File: src/rtl/serializer_pkg.sv
// Shared types and helpers for the w_serializer slice.
package serializer_pkg;

    typedef enum logic [1:0] {
        IDLE   = 2'b00,
        SHIFT  = 2'b01,
        PARITY = 2'b10
    } state_t;

    // Width of a counter that has to hold values 0 .. width-1.
    function automatic int unsigned cnt_width(input int unsigned width);
        return (width < 2) ? 1 : $clog2(width);
    endfunction

endpackage

File: src/rtl/ser_bit_counter.sv
// Loadable down-counter that saturates at zero and flags it.
module ser_bit_counter #(
    parameter int unsigned CW = 3
) (
    input  logic          Clock,
    input  logic          Reset,
    input  logic          load,
    input  logic [CW-1:0] load_val,
    input  logic          dec,
    output logic          zero
);

    logic [CW-1:0] count;

    always_ff @(posedge Clock or posedge Reset) begin
        if (Reset)
            count <= '0;
        else if (load)
            count <= load_val;
        else if (dec && (count != '0))
            count <= count - CW'(1);
    end

    assign zero = (count == '0);

endmodule

File: src/rtl/w_serializer.sv
// Parallel-to-serial front end feeding the sequence detector one bit per Clock on w.
// Optional even-parity trailer cycle enabled by defining W_SERIALIZER_PARITY_EN.
module w_serializer
    import serializer_pkg::*;
#(
    parameter int unsigned WIDTH     = 8,
    parameter bit          MSB_FIRST = 1'b1
) (
    input  logic             Clock,
    input  logic             Reset,
    input  logic [WIDTH-1:0] din,
    input  logic             din_valid,
    output logic             din_ready,
    output logic             w,
    output logic             w_valid,
    output logic             last
);

    localparam int unsigned   CW       = cnt_width(WIDTH);
    localparam logic [CW-1:0] LAST_IDX = CW'(WIDTH - 1);

    state_t           state, state_nxt;
    logic [WIDTH-1:0] shreg;
    logic             cnt_zero;
    logic             accept;
    logic             head;

    assign accept = din_valid && din_ready;
    assign head   = MSB_FIRST ? shreg[WIDTH-1] : shreg[0];

    ser_bit_counter #(.CW(CW)) u_cnt (
        .Clock    (Clock),
        .Reset    (Reset),
        .load     (accept),
        .load_val (LAST_IDX),
        .dec      (state == SHIFT),
        .zero     (cnt_zero)
    );

    always_ff @(posedge Clock or posedge Reset) begin
        if (Reset)
            state <= IDLE;
        else
            state <= state_nxt;
    end

    always_comb begin
        state_nxt = IDLE;
        case (state)
            IDLE:   state_nxt = accept ? SHIFT : IDLE;
`ifdef W_SERIALIZER_PARITY_EN
            SHIFT:  state_nxt = cnt_zero ? PARITY : SHIFT;
            PARITY: state_nxt = accept ? SHIFT : IDLE;
`else
            SHIFT:  state_nxt = (!cnt_zero || accept) ? SHIFT : IDLE;
`endif
            default: state_nxt = IDLE;
        endcase
    end

    // The final shift of a word empties shreg, so it rests at zero between words.
    always_ff @(posedge Clock or posedge Reset) begin
        if (Reset)
            shreg <= '0;
        else if (accept)
            shreg <= din;
        else if (state == SHIFT)
            shreg <= MSB_FIRST ? {shreg[WIDTH-2:0], 1'b0} : {1'b0, shreg[WIDTH-1:1]};
    end

`ifdef W_SERIALIZER_PARITY_EN
    logic par;

    always_ff @(posedge Clock or posedge Reset) begin
        if (Reset)
            par <= 1'b0;
        else if (accept)
            par <= ^din;
    end
`endif

    always_comb begin
        din_ready = 1'b0;
        w         = 1'b0;
        w_valid   = 1'b0;
        last      = 1'b0;
        case (state)
            IDLE: din_ready = 1'b1;
            SHIFT: begin
                w       = head;
                w_valid = 1'b1;
`ifndef W_SERIALIZER_PARITY_EN
                last      = cnt_zero;
                din_ready = cnt_zero;
`endif
            end
`ifdef W_SERIALIZER_PARITY_EN
            PARITY: begin
                w         = par;
                w_valid   = 1'b1;
                last      = 1'b1;
                din_ready = 1'b1;
            end
`endif
            default: ;
        endcase
    end

endmodule

File: config.mk
export PLATFORM = ihp-sg13g2
export DESIGN_NAME = w_serializer
export DESIGN_NICKNAME = d
export VERILOG_FILES = /design/src/rtl/serializer_pkg.sv /design/src/rtl/ser_bit_counter.sv /design/src/rtl/w_serializer.sv
export SDC_FILE = /design/constraint.sdc
export NUM_CORES = 1
export LEC_CHECK = 0
export BUFFER_PORTS_ARGS = -buffer_cell sg13g2_buf_2
export CAP_MARGIN = 10
export CORE_AREA = 20 20 83 86
export CTS_CLUSTER_DIAMETER = 120
export DETAILED_ROUTE_END_ITERATION = 10
export DIE_AREA = 0 0 103 106
export SLEW_MARGIN = 0
export SYNTH_ARGS = -nofsm -noshare
export SYNTH_HDL_FRONTEND = slang
export SYNTH_HIERARCHICAL = 1
export SYNTH_SLANG_ARGS = --single-unit
File: constraint.sdc
create_clock -name Clock -period 1.7 [get_ports Clock]
set_input_delay 0.17 -clock Clock [delete_from_list [all_inputs] [get_ports Clock]]
set_output_delay 0.17 -clock Clock [all_outputs]
set_load 0.05 [all_outputs]
Word-level counts from Yosys, hierarchy flattened

Cells that the tools add are included.

Bits in registers: 13
Word-level logic and storage cells: 25

$add $sub $neg: 1
Equality and inequality tests: 1
Multiplexer cells: 11
Reductions and logical operators: 9

Operators with widths:

| operator            | number |
|---|---|
| $mux 8              | 2 |
| $mux 3              | 2 |
| $mux 1              | 5 |
| $pmux 1 s2          | 2 |
| $reduce_bool 2->1   | 2 |
| $logic_not 3->1     | 1 |
| $reduce_bool 3->1   | 1 |
| $sub 3x1->3 const B | 1 |
| $eq 2x1->1 const B  | 1 |
| $logic_and 1x1->1   | 2 |
| $logic_not 2->1     | 1 |
| $logic_not 1->1     | 1 |
| $logic_or 1x1->1    | 1 |

Longest topological paths before layout

Gate-level depths: netlist of run 1.

Word-level depth: 6
Mapped depth: 7

Hierarchy

Netlist of run 1, hierarchy kept.

By module, submodules not included:

| module          | instances | cells each | area an instance (µm²) | sequential area each (µm²) |
|---|---|---|---|---|
| w_serializer    | 1         | 62         | 1044.8                 | 440.9 |
| ser_bit_counter | 1         | 18         | 295.7                  | 147.0 |

Least setup slack after synthesis of run 1

OpenSTA, ideal clock, no wires.

Kind: register to register
From: reg state[0]
To: reg u_cnt.count[0]
Library setup time: 0.128 ns
Arrival time: 1.065 ns
Required time: 1.572 ns
Slack: 0.508 ns
Cell stages (with the launch flop): 5
Period minus slack after synthesis: 1.192 ns
Cells stage by stage: dfrbpq_1 > nand2b_1 > and2_1 > a21oi_1 > a22oi_1

Cells in the longest elaborated chain, start to end: 4
Elaborated cells on any way between the ends: 7
Those cells by class: eq/ne: 1; mux: 2; reduce/logical: 4

RTL lines:

| item                                                 | RTL line              | RTL |
|---|---|---|
| from (decl)                                          | w_serializer.sv:22    | `state_t state, state_nxt;` |
| from (signal assigned)                               | w_serializer.sv:44    | `state <= state_nxt;` |
| $eq 2x1->1 / $logic_not 2->1 (equally long branches) | w_serializer.sv:87    | `case (state)` |
| $pmux 1 s2 *                                         | w_serializer.sv:87    |  |
| net din_ready                                        | w_serializer.sv:13    | `output logic din_ready,` |
| $logic_and 1x1->1 *                                  | w_serializer.sv:28    | `assign accept = din_valid && din_ready;` |
| net accept                                           | w_serializer.sv:25    | `logic accept;` |
| $mux 3 / $reduce_bool 2->1 (equally long branches)   | -                     |  |
| to (signal assigned)                                 | ser_bit_counter.sv:19 | `count <= load_val;` |
| to (signal assigned)                                 | ser_bit_counter.sv:21 | `count <= count - CW'(1);` |
| to (decl)                                            | ser_bit_counter.sv:13 | `logic [CW-1:0] count;` |

The timed path passes the listed nets; every way through them passes the cells marked *.
A chain may end at the register's enable or synchronous reset.

Worst setup path after layout of run 1

From: reg u_cnt.count[1]
To: out din_ready

Cells in the longest elaborated chain, start to end: 2

RTL lines:

| item            | RTL line              | RTL |
|---|---|---|
| $logic_not 3->1 | ser_bit_counter.sv:24 | `assign zero = (count == '0);` |
| net cnt_zero    | w_serializer.sv:24    | `logic cnt_zero;` |
| $pmux 1 s2      | w_serializer.sv:87    |  |
| to (decl)       | w_serializer.sv:13    |  |

The timed path passes the listed nets, and every way through them passes these cells.

==> metrics.md, run 1 <==
| Metric | Value |
|---|---|
| Leakage | about 150 nW |
| Final Hold Fails | 0 |
| # diodes | 0 |
| Max_cap viols | 0 |
| Clk buf depth | 2 |
| Post-DRT Antenna Nets | 0 |
| CTS clk-pin slew, worst paths | 0.07 ns |
| Largest stage delay on the critical path | 0.22 ns |
| RePlAce Congestion | between 0.4 and 0.5 |
| Slowest-stage cell, CP | dfrbpq_1 |
| Vias in the first global route | around 620 |
| First-pass GRT wire length | ~3.7 mm |
| Sequential cell area | ~600 um2 |
| Num rows | 16 |
| Setup Total Neg Slack | 0 ns |
| Die Wd | 103 um |
| H-tree levels | 1 |
| Total CTS buffers | 3 |
| Worst relative slew slack | 0.907 |
| Final WS setup | roughly 0.6 ns |
| Crit path cell chain | or2_1 -> nor2_1 -> nand2b_1 -> buf_2 |
| Depth of the worst hold-timing path | 3 |
| Hold_buf cts | 0 |
| Slew of the pin with the lowest slew margin | around 0.23 ns |
| Synth cell types | 20 |
| Count of boundary I/O pins | 15 |
| Buffers on Ports | 14 |
| Yosys warns | 4 |
| Largest net degree at the start of global routing | 9 |
| Height of the die | around 110 um |
| Routed vias/inst | about 6.1 |
| Crit path max fanout | 5 |
| Reg-to-reg setup timing slack | around 0.62 ns |
| Final period util | 0.654 |
| GRT overflow | 0 |
| Sinks on Clock Net | 12 |
| Multi-input logic area | ~560 um2 |
| Pwr/cell area | between 800 and 900 mW/mm2 |
| Post-synth top area cell | dfrbpq_1 |
| Crit path max-delay family | simple AND/OR/NAND/NOR gates |
| # Taps | 0 |
| #FFs+latches synth | 12 |
| Seq/Total Area, Yosys | 0.439 |
| R2R cell count | 6 |
| Post-Syn Area | 0.00134 mm2 |
| Util after Layout | 0.373 |
| Minimum clock period | between 1 and 1.5 ns |
| Worst path required time | between 1.5 and 2 ns |
| WP data arrival | between 0.9 and 1 ns |
| Post-DP HPWL | between 1.5 and 2 mm |
| Share of layout cells above drive strength 1 | 0.228 |
| CP Capture Type | output pin |
| Total power | roughly 1.2 mW |
| Post-CTS resize count | 0 |
| Final setup fails | 0 |
| Crit path buf inv count | 1 |
| Worst-case hold slack | 0.182 ns |
| Layout Nets | between 100 and 150 |
| Highest clock rate | 0.899 GHz |
| First-pass DRT Iterations | 4 |
| Critical path class | flip-flop to output pin |
| Post-Syn Area per Cell | between 15 and 20 um2 |
| Antenna violations before repair | 0 |
| Initial core utilization | 0.355 |
| Filler instances | approximately 250 |
| CTS tree | done |
| Critical path depth in cells | 4 |
| RSZ-0062 raised after global routing | no |
| Clock latency on the worst-skew pair | ~0.16 ns |
| Status | finished clean |
| Post-DR wirelength/cell | roughly 22 um |
| Worst vdd rail ir drop | about 6.8 mV |
| Worst hold path type | primary input to flip-flop |
| Setup Buffers After CTS | 0 |
| Area delta synth->final | 5.01% |
| DRC Markers | 0 |
| Die area | about 0.011 mm2 |
| Crit path launch type | flip-flop |
| DR iter-0 viols | 59 |
| DR vias | roughly 610 |
| Total GRT Usage | 0.0317 |
| Max-fanout violation count | 0 |
| Clock Skew | roughly 0.0035 ns |
| Post-synth top area share | 0.439 |
| Pre-CTS worst setup slack | about 0.67 ns |
| Post-Route WL | between 2 and 2.5 mm |
| Synth area leaders | dfrbpq_1 44%, o21ai_1 12%, buf_16 6.8% |
| Core area | about 0.0038 mm2 |
| Root buffer cell | buf_2 |
| Pins Over Slew Limit | 0 |
| Mapped Cells | 80 |
## cells in the mapped netlist
| cell type | instances |
|---|---|
| o21ai_1 | 18 |
| dfrbpq_1 | 12 |
| a22oi_1 | 8 |
| nand2b_1 | 8 |
| nand3_1 | 8 |
| inv_1 | 4 |
| and2_1 | 3 |
| nor2b_2 | 3 |
| a21oi_1 | 2 |
| buf_16 | 2 |
| buf_8 | 2 |
| mux2_1 | 2 |
| buf_4 | 1 |
| inv_2 | 1 |
| nand2_1 | 1 |
| nand2_2 | 1 |
| nand2b_2 | 1 |
| nor2_1 | 1 |
| or2_1 | 1 |
| tiehi | 1 |
## report_power, final
part	switching, mW	total [mW]	internal, mW
registers	0.0617	0.625	0.563
clock network	0.0544	0.0899	0.0353
logic	0.267	0.443	0.176
## tightest hold or removal path: cells and delay by family
kind                   cells  cell delay (ns)
and+or+nand+nor            1             0.04
AOI/OAI and AO/OA          1             0.05
buffers and inverters      1             0.06
## metrics by stage
step	cell area [um2]	instances
2_1_floorplan	1360	82
3_3_place_gp	1380	98
3_5_place_dp	1380	98
4_1_cts	1410	101
5_1_grt	1410	101
6_report	1410	101
## flip-flops by register name, indices dropped and copies added, names as in the netlist
signal       flops
shreg            8
state            1
u_cnt/count      3
## area by class of cell
type                    instances  area share
tie cells                       3      0.0155
flip-flops and latches         12       0.418
inverters                       5      0.0206
multi-input cells              57       0.401
repair buffers                 21       0.126
clock buffers                   3      0.0193
## layout by cell type (no fill, tap or decap)
cell type and count:
a21oi_1 2, a22oi_1 8, and2_1 3, buf_1 7
buf_2 17, dfrbpq_1 12, inv_1 4, inv_2 1
mux2_1 2, nand2_1 1, nand2_2 1, nand2b_1 8
nand2b_2 1, nand3_1 8, nor2_1 1, nor2b_2 3
o21ai_1 18, or2_1 1, tiehi 3
## path summary, 6_finish.rpt
path | startpoint | to
setup / recovery | u_cnt/count[1] | din_ready
hold reg to reg | u_cnt/count[2] | u_cnt/count[2]
hold / removal | din[7] | shreg[7]
max in group asynchronous | Reset | shreg[3]
setup reg to reg | u_cnt/count[1] | shreg[2]
min in group asynchronous | Reset | state[0]
## routing by layer
layer   track usage  vias to the layer above  wire, um
Metal1            -                      331         -
Metal2       0.0864                      277      1230
Metal4            0                        0        13
Metal3       0.0464                        6      1000
Metal5            0                        -         0
## cell families after synthesis
group	count (synthesis)	share of synthesized area
other	1	0.00541
AND/OR/NAND/NOR	27	0.194
buffers and inverters	10	0.135
flip-flops	12	0.439
AO/OA/AOI/OAI	28	0.200
multiplexers	2	0.0271
(Power assumes the default switching activity.)
==> run 2: changes to the inputs <==
clock period = 1.1 ns   (was 1.7 ns; I/O delays follow)
==> run 2 against run 1 <==
Compared with the run above: worst hold slack worse by 0.065 ns; global-route usage is 0.077 points lower; routed wire length is 4.9% higher; sequential power is 55% higher; first-iteration DRC count is 19% lower; sequential share of layout area is 0.64 points lower; clock skew is 0.0059 ns higher; clock power is 75% higher; clock-buffer cell count is 1 higher.
==> metrics.md, run 2 (synthesis gave the netlist of run 1 again) <==
| Metric | Value |
|---|---|
| Total CTS buffers | 3 (unchanged) |
| Fin cells | 104 (+3.0%) |
| Pwr/cell area | 1280 mW/mm2 (+56%) |
| GRT overflow | 0 (unchanged) |
| Initial core utilization | 0.355 (unchanged) |
| Post-DRT Antenna Nets | 0 (unchanged) |
| DR iter-0 viols | 48 (-19%) |
| Crit path cell chain | or2_1 -> nor2_2 -> nand2b_1 -> buf_2 |
| Worst hold path type | primary input to flip-flop |
| Reg-to-reg setup timing slack | 0.15 ns (-0.47 ns) |
| Max_cap viols | 0 (unchanged) |
| Largest stage delay on the critical path | 0.21 ns (about the same) |
| Count of boundary I/O pins | 15 (unchanged) |
| Minimum clock period | about 1 ns |
| Commonest non-fill, non-tap cell in the layout | o21ai_1 |
| H-tree levels | 1 (unchanged) |
| Area delta synth->final | 7.31% |
| Pins Over Slew Limit | 0 (unchanged) |
| Die area | 0.0109 mm2 (unchanged) |
| Routed vias/inst | 6.01 (-1.1%) |
| Crit path buf inv count | 1 (unchanged) |
| Slowest-stage cell, CP | dfrbpq_1 |
| Root buffer cell | buf_2 |
| # Taps | 0 (unchanged) |
| Post-DP HPWL | 1.93 mm (+9.3%) |
| Sinks on Clock Net | 12 (unchanged) |
| CP Capture Type | output pin |
| Antenna violations before repair | 0 (unchanged) |
| CTS clk-pin slew, worst paths | 0.08 ns (about the same) |
| Registers with the most flip-flops | shreg x8, u_cnt/count x3, state x1 |
| Leakage | 151 nW (-0.38%) |
| Clock latency on the worst-skew pair | 0.17 ns (about the same) |
| Worst path required time | 0.99 ns (-0.54 ns) |
| Post-DR wirelength/cell | 22.7 um (+1.8%) |
| Crit path max fanout | 4 (-1) |
| Post-Route WL | 2.36 mm (+4.9%) |
| Post-CTS resize count | 0 (unchanged) |
| Num rows | 16 (unchanged) |
| DR vias | 625 (+1.8%) |
| Most flop-heavy register | shreg |
| Placed cells | 100 (+2.0%) |
| Most frequent cells in the layout | 18 x o21ai_1, 17 x buf_2, 10 x buf_1, 10 x dfrbpq_1 |
| First-pass GRT wire length | 3.71 mm (-0.96%) |
| Final setup fails | 0 (unchanged) |
| Die Wd | 103 um (unchanged) |
| Worst relative slew slack | 0.937 (+0.0304) |
| WP data arrival | 0.87 ns (-0.07 ns) |
| Core area | 0.00377 mm2 (unchanged) |
| Worst-case hold slack | 0.117 ns (-0.0650 ns) |
| Crit path launch type | flip-flop |
| Vias in the first global route | 602 (-3.5%) |
| Height of the die | 106 um (unchanged) |
| Crit path max-delay family | simple AND/OR/NAND/NOR gates |
| Setup Buffers After CTS | 0 (unchanged) |
| Hold_buf cts | 0 (unchanged) |
| Largest register FFs | 8 (unchanged) |
| Status | finished clean |
| Filler instances | 250 (-1.6%) |
| Total power | 1.84 mW (+59%) |
| CTS tree | done |
| Final Hold Fails | 0 (unchanged) |
| Slew of the pin with the lowest slew margin | 0.157 ns (-0.0762 ns) |
| # diodes | 0 (unchanged) |
| DRC Markers | 0 (unchanged) |
| Clock Skew | 0.00946 ns (+0.00593 ns) |
| Total GRT Usage | 0.0309 (-0.000771) |
| Highest clock rate | slightly above 1 GHz |
| RePlAce Congestion | 0.469 (-1.9%) |
| Max-fanout violation count | 0 (unchanged) |
| RSZ-0062 raised after global routing | no |
| Share of layout cells above drive strength 1 | 0.260 (+0.0319) |
| Clk buf depth | 2 (unchanged) |
| First-pass DRT Iterations | 4 (unchanged) |
| Largest net degree at the start of global routing | 9 (unchanged) |
| Critical path class | flip-flop to output pin |
| Buffers on Ports | 14 (unchanged) |
| Layout Nets | 116 (+1.8%) |
| Worst vdd rail ir drop | 5.01 mV (-26%) |
| Final period util | 0.893 |
-- run 2: cell types whose count changed in the layout (fill, tap and decap cells not counted) --
cell and change:
nor2_1 -1, and2_1 -1, buf_1 +3, nor2_2 +1, dfrbpq_2 +2, dfrbpq_1 -2
and2_2 +1
-- run 2: area by class of cell --
cell class                      instances  area [um2]  area share
Sequential cell                        12         591       0.411
Multi-Input combinational cell         57         570       0.396
Tie cell                                3        21.8      0.0151
Clock buffer                            4        34.5      0.0240
Inverter                                5        29.0      0.0202
Timing Repair Buffer                   23         192       0.134
-- run 2: where the power goes --
part           internal [mW]  switching, mW
combinational          0.290          0.426
sequential             0.875         0.0957
clock                 0.0648         0.0923
total                   1.23          0.614
-- run 2: worst register-to-register path: stages, from the launching register on --
cell and delay [ns]:
dfrbpq_1 0.21, or2_1 0.14, nor2_2 0.09, nand2b_1 0.11, and2_2 0.15, a21oi_1 0.05, a22oi_1 0.08
-- run 2: per-stage QoR --
| stage | worst slack [ns] | utilization | cell area, um2 | TNS [ns] |
|---|---|---|---|---|
| floorplan | -0.0413 | - | 1360 | -0.0823 |
| global placement | 0.218 | 0.372 | 1400 | 0 |
| detailed placement | 0.180 | 0.372 | 1400 | 0 |
| CTS | 0.112 | 0.381 | 1440 | 0 |
| global route | 0.0458 | 0.381 | 1440 | 0 |
| finish | 0.117 | 0.381 | 1440 | 0 |
-- run 2: final timing paths --
check | depth (start not counted) | startpoint | endpoint
min reg2reg | 1 | state[0] | shreg[0]
min | 3 | din[5] | shreg[5]
max reg2reg | 6 | u_cnt/count[0] | u_cnt/count[0]
min in group asynchronous | 2 | Reset | u_cnt/count[1]
max in group asynchronous | 3 | Reset | shreg[7]
max | 4 | u_cnt/count[0] | din_ready
-- run 2: routing by layer --
layer	vias up	GRT usage	share of wire	wire length [um]
Metal5	-	0	0	0
Metal4	0	0	0.041	96
Metal3	22	0.0415	0.39	917
Metal2	270	0.0897	0.57	1340
Metal1	333	-	-	-
